`src/rtl/mem_pipe_if.sv`:
```
// Request/response bundle for mem_pipe: ready/valid request channel carrying
// op/addr/data/byte-enables, and a ready/valid read-response channel.
interface mem_pipe_if #(
    parameter int ADDR_WIDTH = 4,
    parameter int DATA_WIDTH = 8
) ();
    logic                      req_vld;
    logic                      req_rdy;
    logic [1:0]                req_op;
    logic [ADDR_WIDTH-1:0]     req_addr;
    logic [DATA_WIDTH-1:0]     req_data;
    logic [DATA_WIDTH/8-1:0]   req_be;
    logic                      rsp_vld;
    logic                      rsp_rdy;
    logic [DATA_WIDTH-1:0]     rsp_data;
    logic                      err;

    modport master (
        output req_vld, req_op, req_addr, req_data, req_be, rsp_rdy,
        input  req_rdy, rsp_vld, rsp_data, err
    );

    modport slave (
        input  req_vld, req_op, req_addr, req_data, req_be, rsp_rdy,
        output req_rdy, rsp_vld, rsp_data, err
    );
endinterface

```
`src/rtl/mem_pipe.sv`:
```
// Backing-store memory with byte-enable writes, fixed read latency and an
// in-order response FIFO; outstanding reads are capped so nothing ever stalls.
module mem_pipe #(
    parameter int ADDR_WIDTH = 4,
    parameter int DATA_WIDTH = 8,
    parameter int LATENCY    = 2,
    parameter int RSP_DEPTH  = 4
) (
    input logic       clk,
    input logic       rst,
    mem_pipe_if.slave bus
);
    localparam int DEPTH = 1 << ADDR_WIDTH;
    localparam int NBE   = DATA_WIDTH / 8;
    localparam int CW    = $clog2(RSP_DEPTH + 1);
    localparam int PW    = (RSP_DEPTH > 1) ? $clog2(RSP_DEPTH) : 1;
    localparam logic [CW-1:0] MAX_OUT  = CW'(RSP_DEPTH);
    localparam logic [PW-1:0] LAST_PTR = PW'(RSP_DEPTH - 1);

    logic [DATA_WIDTH-1:0] r_mem [DEPTH];
    logic [LATENCY-1:0]    r_pv;
    logic [DATA_WIDTH-1:0] r_pd [LATENCY];
    logic [DATA_WIDTH-1:0] r_fd [RSP_DEPTH];
    logic [PW-1:0]         r_wp;
    logic [PW-1:0]         r_rp;
    logic [CW-1:0]         r_fcnt;
    logic [CW-1:0]         r_out;
    logic                  r_live;
    logic                  r_err;

    logic w_rdy;
    logic w_acc;
    logic w_rd;
    logic w_wr;
    logic w_rsvd;
    logic w_push;
    logic w_pop;
    logic w_vld;

    // r_live keeps req_rdy low until the first edge after reset release
    assign w_rdy  = r_live && (r_out < MAX_OUT);
    assign w_acc  = bus.req_vld && w_rdy && (bus.req_op != 2'd0);
    assign w_rd   = w_acc && (bus.req_op == 2'd1);
    assign w_wr   = w_acc && (bus.req_op == 2'd2);
    assign w_rsvd = w_acc && (bus.req_op == 2'd3);
    assign w_vld  = (r_fcnt != '0);
    assign w_push = r_pv[LATENCY-1];
    assign w_pop  = w_vld && bus.rsp_rdy;

    assign bus.req_rdy  = w_rdy;
    assign bus.rsp_vld  = w_vld;
    assign bus.rsp_data = r_fd[r_rp];
    assign bus.err      = r_err;

    always_ff @(posedge clk or negedge rst) begin
        if (!rst) begin
            for (int i = 0; i < DEPTH; i++) r_mem[i] <= '0;
        end else if (w_wr) begin
            for (int b = 0; b < NBE; b++) begin
                if (bus.req_be[b]) r_mem[bus.req_addr][8*b +: 8] <= bus.req_data[8*b +: 8];
            end
        end
    end

    // Read data is sampled from the array in the acceptance cycle
    always_ff @(posedge clk or negedge rst) begin
        if (!rst) begin
            r_pv <= '0;
            for (int s = 0; s < LATENCY; s++) r_pd[s] <= '0;
        end else begin
            r_pv[0] <= w_rd;
            r_pd[0] <= r_mem[bus.req_addr];
            for (int s = 1; s < LATENCY; s++) begin
                r_pv[s] <= r_pv[s-1];
                r_pd[s] <= r_pd[s-1];
            end
        end
    end

    always_ff @(posedge clk or negedge rst) begin
        if (!rst) begin
            for (int i = 0; i < RSP_DEPTH; i++) r_fd[i] <= '0;
            r_wp   <= '0;
            r_rp   <= '0;
            r_fcnt <= '0;
        end else begin
            if (w_push) begin
                r_fd[r_wp] <= r_pd[LATENCY-1];
                r_wp       <= (r_wp == LAST_PTR) ? '0 : r_wp + 1'b1;
            end
            if (w_pop) r_rp <= (r_rp == LAST_PTR) ? '0 : r_rp + 1'b1;
            case ({w_push, w_pop})
                2'b10:   r_fcnt <= r_fcnt + 1'b1;
                2'b01:   r_fcnt <= r_fcnt - 1'b1;
                default: r_fcnt <= r_fcnt;
            endcase
        end
    end

    // Outstanding covers pipeline plus FIFO, so the FIFO can never overflow
    always_ff @(posedge clk or negedge rst) begin
        if (!rst) begin
            r_out  <= '0;
            r_live <= 1'b0;
            r_err  <= 1'b0;
        end else begin
            r_live <= 1'b1;
            r_err  <= w_rsvd;
            case ({w_rd, w_pop})
                2'b10:   r_out <= r_out + 1'b1;
                2'b01:   r_out <= r_out - 1'b1;
                default: r_out <= r_out;
            endcase
        end
    end
endmodule

```
`src/flat_wrapper.sv`:
```
// flat-port wrapper written by rule: the top's interface ports become plain ports
module mem_pipe_flat 
#(
    parameter int ADDR_WIDTH = 4,
    parameter int DATA_WIDTH = 8,
    parameter int LATENCY    = 2,
    parameter int RSP_DEPTH  = 4
)
  (clk, rst, bus_req_vld, bus_req_op, bus_req_addr, bus_req_data, bus_req_be, bus_rsp_rdy, bus_req_rdy, bus_rsp_vld, bus_rsp_data, bus_err);
  mem_pipe_if #(.ADDR_WIDTH(ADDR_WIDTH), .DATA_WIDTH(DATA_WIDTH)) bus_i ();
  input logic clk;
  input logic rst;
  input wire logic [$bits(bus_i.req_vld)-1:0] bus_req_vld;
  input wire logic [$bits(bus_i.req_op)-1:0] bus_req_op;
  input wire logic [$bits(bus_i.req_addr)-1:0] bus_req_addr;
  input wire logic [$bits(bus_i.req_data)-1:0] bus_req_data;
  input wire logic [$bits(bus_i.req_be)-1:0] bus_req_be;
  input wire logic [$bits(bus_i.rsp_rdy)-1:0] bus_rsp_rdy;
  output wire logic [$bits(bus_i.req_rdy)-1:0] bus_req_rdy;
  output wire logic [$bits(bus_i.rsp_vld)-1:0] bus_rsp_vld;
  output wire logic [$bits(bus_i.rsp_data)-1:0] bus_rsp_data;
  output wire logic [$bits(bus_i.err)-1:0] bus_err;
  assign bus_i.req_vld = bus_req_vld;
  assign bus_i.req_op = bus_req_op;
  assign bus_i.req_addr = bus_req_addr;
  assign bus_i.req_data = bus_req_data;
  assign bus_i.req_be = bus_req_be;
  assign bus_i.rsp_rdy = bus_rsp_rdy;
  assign bus_req_rdy = bus_i.req_rdy;
  assign bus_rsp_vld = bus_i.rsp_vld;
  assign bus_rsp_data = bus_i.rsp_data;
  assign bus_err = bus_i.err;
  mem_pipe #(.ADDR_WIDTH(ADDR_WIDTH), .DATA_WIDTH(DATA_WIDTH), .LATENCY(LATENCY), .RSP_DEPTH(RSP_DEPTH)) u_core (.clk(clk), .rst(rst), .bus(bus_i));
endmodule
```
`config.mk`:
```
export PLATFORM = asap7
export DESIGN_NAME = mem_pipe_flat
export DESIGN_NICKNAME = d
export VERILOG_FILES = /design/src/rtl/mem_pipe_if.sv /design/src/rtl/mem_pipe.sv /design/src/flat_wrapper.sv
export SDC_FILE = /design/constraint.sdc
export NUM_CORES = 1
export LEC_CHECK = 0
export BUFFER_PORTS_ARGS = -buffer_cell BUFx3_ASAP7_75t_R
export CAP_MARGIN = 10
export CORE_MARGIN = 2.5
export CORE_UTILIZATION = 50
export CORNER = BC
export DETAILED_ROUTE_END_ITERATION = 10
export MAX_ROUTING_LAYER = M5
export PLACE_DENSITY = 0.68
export SKIP_CTS_REPAIR_TIMING = 1
export SLEW_MARGIN = 25
export SYNTH_ARGS = -nofsm -noshare
export SYNTH_HDL_FRONTEND = slang
export SYNTH_SLANG_ARGS = --single-unit
```
`constraint.sdc`:
```
# times in ps, capacitances in fF
create_clock -name clk -period 490 [get_ports clk]
set_input_delay 73.5 -clock clk [delete_from_list [all_inputs] [get_ports clk]]
set_output_delay 73.5 -clock clk [all_outputs]
set_load 1 [all_outputs]
```
==> reports/qor.yml, run 1 <==
core_sq_um: 277
grt_usage: 0.0880
wl_m4_microns: 239
maxSlewHeadroom: 0.333
clk_pin_slew_ps: 15
clkSinkCount: 190
synthTopCellsByArea: "DFFASRHQNx1 51%, NAND2x1 12%, OA21x2 7.5%"
routedLengthm2_microns: 1090
yosysWarnings: 1
slowest_delay_ps: 122
tightest_slew_ps: 213
cap_viol_max_count: 0
switchingPower_mw: 0.509
crit_required_ps: 417
drc: 0
rrSetupSlack_ps: 238
sequentialPowerShare: 0.457
ctsLongestPathBuffers: 2
routedWlPerCell_microns: 2.11
cp-start-kind: "flip-flop"
wl_microns: 2670
fp.dieArea_sq_um: 478
power_density_mw_per_mm2: 10300
synthAdderAreaFrac: 0.00144
fin_crit_sh: 0.715
crit_type: "flip-flop to primary output"
netlist.top_cell.by_area: "DFFASRHQNx1"
critPathTopFamily: "flip-flops"
cts_buffers: 17
postSynthCellCount: 959
dr_wl_m3_microns: 1300
power_frac_comb: 0.238
synth_comb_area_leader: "simple AND/OR/NAND/NOR gates"
antenna_cells: 0
grt_pass1_vias: 7849
port_buffers: 29
p_leak_nw: 83.0
die_w_microns: 21.9
synth_top_area_frac: 0.507
ff_latch_area_sq_um: 72.0
die_y_microns: 21.9
drv_slew: 0
grt_pass1_wl_microns: 4200
syn2layout_area_growth_pct: 10.6
mappedNetlistArea_sq_um: 142
mostFrequentLayoutCells: "191 x TIEHIx1, 190 x DFFASRHQNx1, 187 x NAND2x1"
cp_max_fo: 34
tritoncts: "built"
antenna_left: 0
multiInputGateArea_sq_um: 58.5
cp_slowest_cell: "DFFASRHQNx1"
final_common_cell: "TIEHIx1"
drive_above_1_share: 0.251
hold_class: "input port to asynchronous set/reset pin"
dpl_worst_slack_ps: 184
std_cell_rows: 61
hold_viol_final: 0
setup_tns_ps: 0
fillers: 1451
initial_core_util: 0.514
grt_overflow_total: 0
fin_ws_ps: 140
arrival_ps: 277
via_count: 8848
hpwlAfterDp_microns: 1730
clock_latency_ps: 65
total_power_mw: 1.61
cts_root_buffer: "BUFx4"
hold_ws_ps: 5.35
rsz0062_at_grt: "no"
p_sw_frac: 0.316
firstDrtPassIters: 4
cp_cell_sequence: "OA211x2 > AO21x1 > BUFx3"
p_int_mw: 1.10
synth-seq-area-share: 0.507
grt_max_degree: 109
synth_xor_area_frac: 0.0113
end_kind: "primary output"
max_freq_ghz: 2.85
skew_ps: 5.45
syn_area_per_cell_sq_um: 0.148
post_drt_via_cell_ratio: 7.01
synth-seq-cells: 190
drt_iter0_markers: 313
htreeDepth: 4
gp_congestion: 0.590
path_buf_inv: 1
irDropWorstVdd_mv: 2.96
synth_cell_types: 31
synth_simple_gate_area_share: 0.206
pwr-share-clk: 0.304
synth_async_sr_flop_share: 1.00
setup_viol: 0
pin_count: 30
synth_compound_area_frac: 0.193
finalWorstPathRequiredPeriod_ps: 350
outcome: "completed"
synth-main-ff-cell: "DFFASRHQNx1"
nNetsFinal: 1148
## metal layers
layer	global-route usage	part of all wire	vias to the layer above
M1	-	-	3311
M2	0.169	0.41	5066
M3	0.132	0.49	437
M4	0.0157	0.090	34
M5	0.0125	0.014	0
M6	-	0	0
M7	-	0	-
## worst paths after layout
check | start | endpoint | cells after the start
max | u_core.r_rp[0]$_DFFE_PN0P_ | bus_rsp_data[6] | 3
min | rst | u_core.r_fd[5]$_DFFE_PN0P_ | 1
max reg2reg | u_core.r_out[2]$_DFFE_PN0P_ | u_core.r_mem[117]$_DFFE_PN0P_ | 5
min reg2reg | u_core.r_pd[11]$_DFF_PN0_ | u_core.r_pd[3]$_DFF_PN0_ | 1
max in group asynchronous | rst | u_core.r_mem[94]$_DFFE_PN0P_ | 3
min in group clk | bus_req_op[0] | u_core.bus.err$_DFF_PN0_ | 2
## cell usage after synthesis (5+ instances only)
cell type,number
DFFASRHQNx1,190
AOI21x1,16
AND2x2,14
OA21x2,105
AND3x1,20
AO21x1,57
BUFx6f,5
XNOR2x2,6
BUFx3,14
OR3x1,14
NOR2x1,52
OR5x1,5
OA33x2,8
AND5x2,5
OR4x1,15
NAND2x1,187
OA211x2,72
INVx1,102
BUFx2,49
## stage by stage
stage                     cells  cell area [sq um]   util
after floorplan            1149                150      -
after global placement     1229                150  0.543
after detailed placement   1229                150  0.543
after CTS                  1261                157  0.566
after global routing       1263                157  0.569
final                      1263                157  0.569
## sequential cells by signal, summed over array words and instances (netlist names)
signal and cells:
u_core.r_fcnt 3, u_core.r_live 1, u_core.bus.err 1, u_core.r_rp 2
u_core.r_pd 16, u_core.r_out 3, u_core.r_pv 2, u_core.r_fd 32
u_core.r_mem 128, u_core.r_wp 2
## power groups by stage
stage	registers, mW	logic [mW]	clock network (mW)
3_5_place_dp	0.753	0.384	0
5_1_grt	0.744	0.407	0.512
4_1_cts	0.740	0.386	0.495
6_report	0.737	0.385	0.491
3_3_place_gp	0.752	0.381	0
2_1_floorplan	0.713	0.338	0
## cell families after synthesis
group,count (synthesis)
simple gates,318
compound gates,260
flops,190
buf+inv,179
xor+xnor,10
fa+ha+maj,1
other cells,1
## cell type report
cell class                 instances  share of cell area
sequential                       190               0.458
multi-input combinational        589               0.372
tie                              191              0.0531
inverter                         103              0.0287
clock buffer                      20              0.0248
timing repair buffer              36              0.0238
tap                              122              0.0226
clock inverter                    12              0.0170
Power figures use the tool's default switching activity.
==> run 2: changes to the inputs <==
--- a/config.mk
+++ b/config.mk
@@ -12,7 +12,7 @@
 export CORNER = BC
 export DETAILED_ROUTE_END_ITERATION = 10
 export MAX_ROUTING_LAYER = M5
-export PLACE_DENSITY = 0.68
+export PLACE_DENSITY = 0.71
 export SKIP_CTS_REPAIR_TIMING = 1
 export SLEW_MARGIN = 25
 export SYNTH_ARGS = -nofsm -noshare
==> constraint.sdc (replaced) <==
# times in ps, capacitances in fF
create_clock -name clk -period 285 [get_ports clk]
set_input_delay 42.75 -clock clk [delete_from_list [all_inputs] [get_ports clk]]
set_output_delay 42.75 -clock clk [all_outputs]
set_load 1 [all_outputs]
==> reports/qor.yml, run 2 (synthesis gave the netlist of run 1 again) <==
outcome: "completed"
cts_root_buffer: "BUFx4"
grt_pass1_wl_microns: 4230  # +0.83%
syn2layout_area_growth_pct: 11.9
drc: 0  # unchanged
hold_viol_final: 0  # unchanged
htreeDepth: 4  # unchanged
die_w_microns: 21.9  # unchanged
setup_viol: 0  # unchanged
drive_above_1_share: 0.262  # +0.0110
largestRegisters: "u_core.r_mem: 128 flops, u_core.r_fd: 32 flops, u_core.r_pd: 16 flops"
crit_type: "flip-flop to primary output"
final_common_cell: "TIEHIx1"
p_sw_frac: 0.325  # +0.00888
gp_congestion: 0.604  # +2.4%
core_sq_um: 277  # unchanged
hold_class: "input port to flip-flop"
end_kind: "primary output"
routedWlPerCell_microns: 2.08  # -1.7%
cp-start-kind: "flip-flop"
tritoncts: "built"
clkSinkCount: 190  # unchanged
arrival_ps: 212  # -65 ps
antenna_left: 0  # unchanged
hold_ws_ps: 3.75  # -1.60 ps
nNetsFinal: 1165  # +1.5%
sequentialPowerShare: 0.440  # -0.017
switchingPower_mw: 0.906  # +78%
regMostFlops: "u_core.r_mem"
wl_microns: 2660  # -0.41%
power_density_mw_per_mm2: 17500  # +71%
initial_core_util: 0.514  # unchanged
hpwlAfterDp_microns: 1770  # +1.8%
fin_crit_sh: 0.894
antenna_cells: 0  # unchanged
irDropWorstVdd_mv: 5.28  # +79%
maxSlewHeadroom: 0.454  # +0.121
cp_max_fo: 9  # -74%
p_leak_nw: 84.4  # +1.6%
firstDrtPassIters: 4  # unchanged
p_int_mw: 1.88  # +71%
clk_pin_slew_ps: 15  # about the same
cap_viol_max_count: 0  # unchanged
crit_required_ps: 242  # -174 ps
port_buffers: 29  # unchanged
clock_latency_ps: 66  # about the same
drt_iter0_markers: 216  # -31%
mostFrequentLayoutCells: "191 x TIEHIx1, 190 x DFFASRHQNx1, 187 x NAND2x1"
max_freq_ghz: 3.93
fp.dieArea_sq_um: 478  # unchanged
cts_buffers: 17  # unchanged
ctsLongestPathBuffers: 2  # unchanged
tightest_slew_ps: 175  # -38.6 ps
power_frac_comb: 0.251  # +0.013
finalWorstPathRequiredPeriod_ps: 255
grt_overflow_total: 0  # unchanged
post_drt_via_cell_ratio: 7.04  # +0.50%
via_count: 9012  # +1.9%
grt_usage: 0.0879  # -0.000137
grt_max_degree: 78  # -28%
largest_register_ffs: 128  # unchanged
rsz0062_at_grt: "no"
pin_count: 30  # unchanged
drv_slew: 0  # unchanged
setup_tns_ps: 0  # unchanged
std_cell_rows: 61  # unchanged
pwr-share-clk: 0.309  # +0.005
skew_ps: 5.63  # +0.187 ps
die_y_microns: 21.9  # unchanged
grt_pass1_vias: 7994  # +1.8%
[run 2: worst paths after layout]
| check | from | to | slack [ps] | depth (start not counted) |
|---|---|---|---|---|
| max | u_core.r_rp[1]$_DFFE_PN0P_ | bus_rsp_data[0] | 30 | 5 |
| min | bus_req_data[5] | u_core.r_mem[21]$_DFFE_PN0P_ | 4 | 2 |
| max reg2reg | u_core.r_out[2]$_DFFE_PN0P_ | u_core.r_mem[118]$_DFFE_PN0P_ | 42 | 5 |
| min reg2reg | u_core.r_pd[15]$_DFF_PN0_ | u_core.r_pd[7]$_DFF_PN0_ | 28 | 1 |
| max in group asynchronous | rst | u_core.r_mem[4]$_DFFE_PN0P_ | 171 | 3 |
| min in group asynchronous | rst | u_core.r_mem[16]$_DFFE_PN0P_ | 5 | 2 |
[run 2: cell type report]
type | count | area [sq um]
tie | 191 | 8.35
clock buffer | 18 | 3.60
clock inverter | 14 | 3.75
multi-input combinational | 589 | 58.5
tap | 122 | 3.56
timing repair buffer | 53 | 4.77
sequential | 190 | 72.0
inverter | 103 | 4.52
fill | 1386 | 118
[run 2: critical path, cell delays in order (launching register included)]
cell	delay, ps
DFFASRHQNx1	40
BUFx3	19
INVx1	21
OA211x2	35
AO21x1	16
BUFx3	13
[run 2: metal layers]
| layer | global-route usage | wire, microns | vias up |
|---|---|---|---|
| M1 | - | - | 3345 |
| M2 | 0.166 | 1070 | 5111 |
| M3 | 0.132 | 1290 | 519 |
| M4 | 0.0167 | 249 | 37 |
| M5 | 0.0150 | 50 | 0 |
| M6 | - | 0 | 0 |
| M7 | - | 0 | - |
[run 2: metrics by stage]
stage | cell area [sq um] | worst slack (ps) | std cells | total power [mW] | utilization
after detailed placement | 151 | 43.7 | 1244 | 1.96 | 0.547
final | 159 | 30.3 | 1280 | 2.79 | 0.575
after global routing | 159 | 20.7 | 1280 | 2.88 | 0.575
after CTS | 159 | 27.1 | 1276 | 2.81 | 0.574
after floorplan | 150 | 74.1 | 1149 | 1.81 | -
after global placement | 151 | 46.3 | 1244 | 1.95 | 0.547
[run 2: power groups by stage]
stage               Clock (mW)  Combinational, mW  Sequential, mW
floorplan                    0              0.582            1.23
global placement             0              0.696            1.25
detailed placement           0              0.703            1.25
CTS                      0.870              0.705            1.23
global route             0.899              0.742            1.24
finish                   0.862              0.700            1.23
==> run 3: changes to the inputs <==
--- a/config.mk
+++ b/config.mk
@@ -5,14 +5,14 @@
 export SDC_FILE = /design/constraint.sdc
 export NUM_CORES = 1
 export LEC_CHECK = 0
-export BUFFER_PORTS_ARGS = -buffer_cell BUFx3_ASAP7_75t_R
 export CAP_MARGIN = 10
 export CORE_MARGIN = 2.5
 export CORE_UTILIZATION = 50
 export CORNER = BC
 export DETAILED_ROUTE_END_ITERATION = 10
+export DONT_BUFFER_PORTS = 1
 export MAX_ROUTING_LAYER = M5
-export PLACE_DENSITY = 0.71
+export PLACE_DENSITY = 0.7
 export SKIP_CTS_REPAIR_TIMING = 1
 export SLEW_MARGIN = 25
 export SYNTH_ARGS = -nofsm -noshare
==> reports/qor.yml, run 3 (synthesis gave the netlist of run 1 again) <==
outcome: "complete, but fails checks"
grt_usage: 0.0897  # +0.00178
p_sw_frac: 0.322  # -0.00284
max_freq_ghz: 3.71  # -5.4%
pwr-share-clk: 0.304  # -0.005
crit_required_ps: 242  # about the same
wl_microns: 2740  # +3.0%
tritoncts: "built"
finalWorstPathRequiredPeriod_ps: 269  # +14.6 ps
gp_congestion: 0.602  # -0.41%
die_y_microns: 21.9  # unchanged
drive_above_1_share: 0.245  # -0.0170
drc: 0  # unchanged
hold_viol_final: 0  # unchanged
drv_slew: 29  # +29
core_sq_um: 277  # unchanged
irDropWorstVdd_mv: 5.27  # -0.29%
cp-start-kind: "flip-flop"
clk_pin_slew_ps: 15  # about the same
firstDrtPassIters: 4  # unchanged
port_buffers: 0  # -100%
p_int_mw: 1.81  # -4.0%
p_leak_nw: 82.4  # -2.4%
htreeDepth: 4  # unchanged
hpwlAfterDp_microns: 1710  # -3.3%
ff_latch_area_sq_um: 72.0  # unchanged
std_cell_rows: 61  # unchanged
cp_cell_sequence: "INVx1 > OA211x2 > AO21x1"
setup_viol: 0  # unchanged
routedWlPerCell_microns: 2.18  # +5.2%
total_power_mw: 2.67  # -4.4%
regMostFlops: "u_core.r_mem"
grt_pass1_vias: 7862  # -1.7%
cts_buffers: 17  # unchanged
grt_pass1_wl_microns: 4240  # +0.21%
dp_cells: 1204  # -3.2%
grt_overflow_total: 0  # unchanged
multiInputGateArea_sq_um: 58.5  # unchanged
antenna_left: 0  # unchanged
clkSinkCount: 190  # unchanged
largestRegisters: "u_core.r_mem: 128 flops, u_core.r_fd: 32 flops, u_core.r_pd: 16 flops"
drt_iter0_markers: 321  # +49%
arrival_ps: 227  # +15 ps
crit_type: "flip-flop to primary output"
fp.dieArea_sq_um: 478  # unchanged
antenna_cells: 0  # unchanged
hold_ws_ps: 4.29  # +0.541 ps
clock_latency_ps: 66  # about the same
pin_count: 30  # unchanged
dpl_worst_slack_ps: 47.0  # +3.29 ps
nNetsFinal: 1139  # -2.2%
mostFrequentLayoutCells: "191 x TIEHIx1, 190 x DFFASRHQNx1, 187 x NAND2x1"
tightest_slew_ps: 332  # +157 ps
fillers: 1473  # +6.3%
post_drt_via_cell_ratio: 7.09  # +0.74%
maxSlewHeadroom: -0.0367  # -0.491
grt_max_degree: 191  # +140%
rsz0062_at_grt: "no"
cp_slowest_cell: "DFFASRHQNx1"
die_w_microns: 21.9  # unchanged
syn2layout_area_growth_pct: 9.90
setup_tns_ps: 0  # unchanged
violations: "max-slew violations"
ctsLongestPathBuffers: 2  # unchanged
cts_root_buffer: "BUFx4"
skew_ps: 5.47  # -0.163 ps
final_common_cell: "TIEHIx1"
largest_register_ffs: 128  # unchanged
cp_max_fo: 9  # unchanged
power_density_mw_per_mm2: 17100  # -2.7%
fin_cells: 1254  # -2.0%
end_kind: "primary output"
slowest_delay_ps: 65  # +24 ps
cap_viol_max_count: 0  # unchanged
fin_ws_ps: 15.7  # -14.6 ps
power_frac_comb: 0.232  # -0.019
switchingPower_mw: 0.858  # -5.3%
hold_class: "input port to asynchronous set/reset pin"
fin_crit_sh: 0.945  # +0.0511
via_count: 8894  # -1.3%
initial_core_util: 0.514  # unchanged
sequentialPowerShare: 0.464  # +0.024
-- run 3: changes by cell type in the layout (fill, tap and decap cells not counted), sizes merged --
cell and delta:
BUF -25, CKINVDC -3, INV +2
-- run 3: worst max-delay path: cells and delay by family (launching register included) --
kind                   cells  cell delay [ps]
flip-flops                 1               65
AO/OA/AOI/OAI              2               59
buffers and inverters      1               35
-- run 3: metal layers --
layer	vias to the layer above	GRT usage	routed length [microns]
M5	0	0.0190	63
M3	420	0.148	1450
M1	3293	-	-
M6	0	-	0
M4	48	0.0154	191
M2	5133	0.150	1030
M7	-	-	0
-- run 3: path summary, 6_finish.rpt --
path | from | endpoint | slack, ps | cells past startpoint
hold / removal | rst | u_core.r_fcnt[2]$_DFFE_PN0P_ | 4 | 3
setup / recovery | u_core.r_rp[1]$_DFFE_PN0P_ | bus_rsp_data[1] | 16 | 3
setup reg to reg | u_core.r_out[2]$_DFFE_PN0P_ | u_core.r_mem[88]$_DFFE_PN0P_ | 36 | 5
hold reg to reg | u_core.r_pd[12]$_DFF_PN0_ | u_core.r_pd[4]$_DFF_PN0_ | 29 | 1
min in group clk | bus_req_op[0] | u_core.bus.err$_DFF_PN0_ | 5 | 3
max in group asynchronous | rst | u_core.r_mem[22]$_DFFE_PN0P_ | 178 | 3
-- run 3: final cells by class --
type                    count  area share
flip-flops and latches    190       0.461
multi-input cells         589       0.374
tie cells                 191      0.0535
inverters                 103      0.0289
well taps                 122      0.0228
clock buffers              19      0.0225
clock inverters            13      0.0186
repair buffers             27      0.0181
-- run 3: power groups by stage --
stage	Combinational, mW	Sequential [mW]	Clock, mW
floorplan	0.582	1.23	0
global placement	0.564	1.26	0
detailed placement	0.570	1.26	0
CTS	0.571	1.24	0.814
global route	0.657	1.25	0.845
finish	0.619	1.24	0.810
-- run 3: per-stage QoR --
step                utilization  cell area [sq um]
floorplan                     -                150
global placement          0.534                148
detailed placement        0.534                148
CTS                       0.557                154
global route              0.565                156
finish                    0.565                156
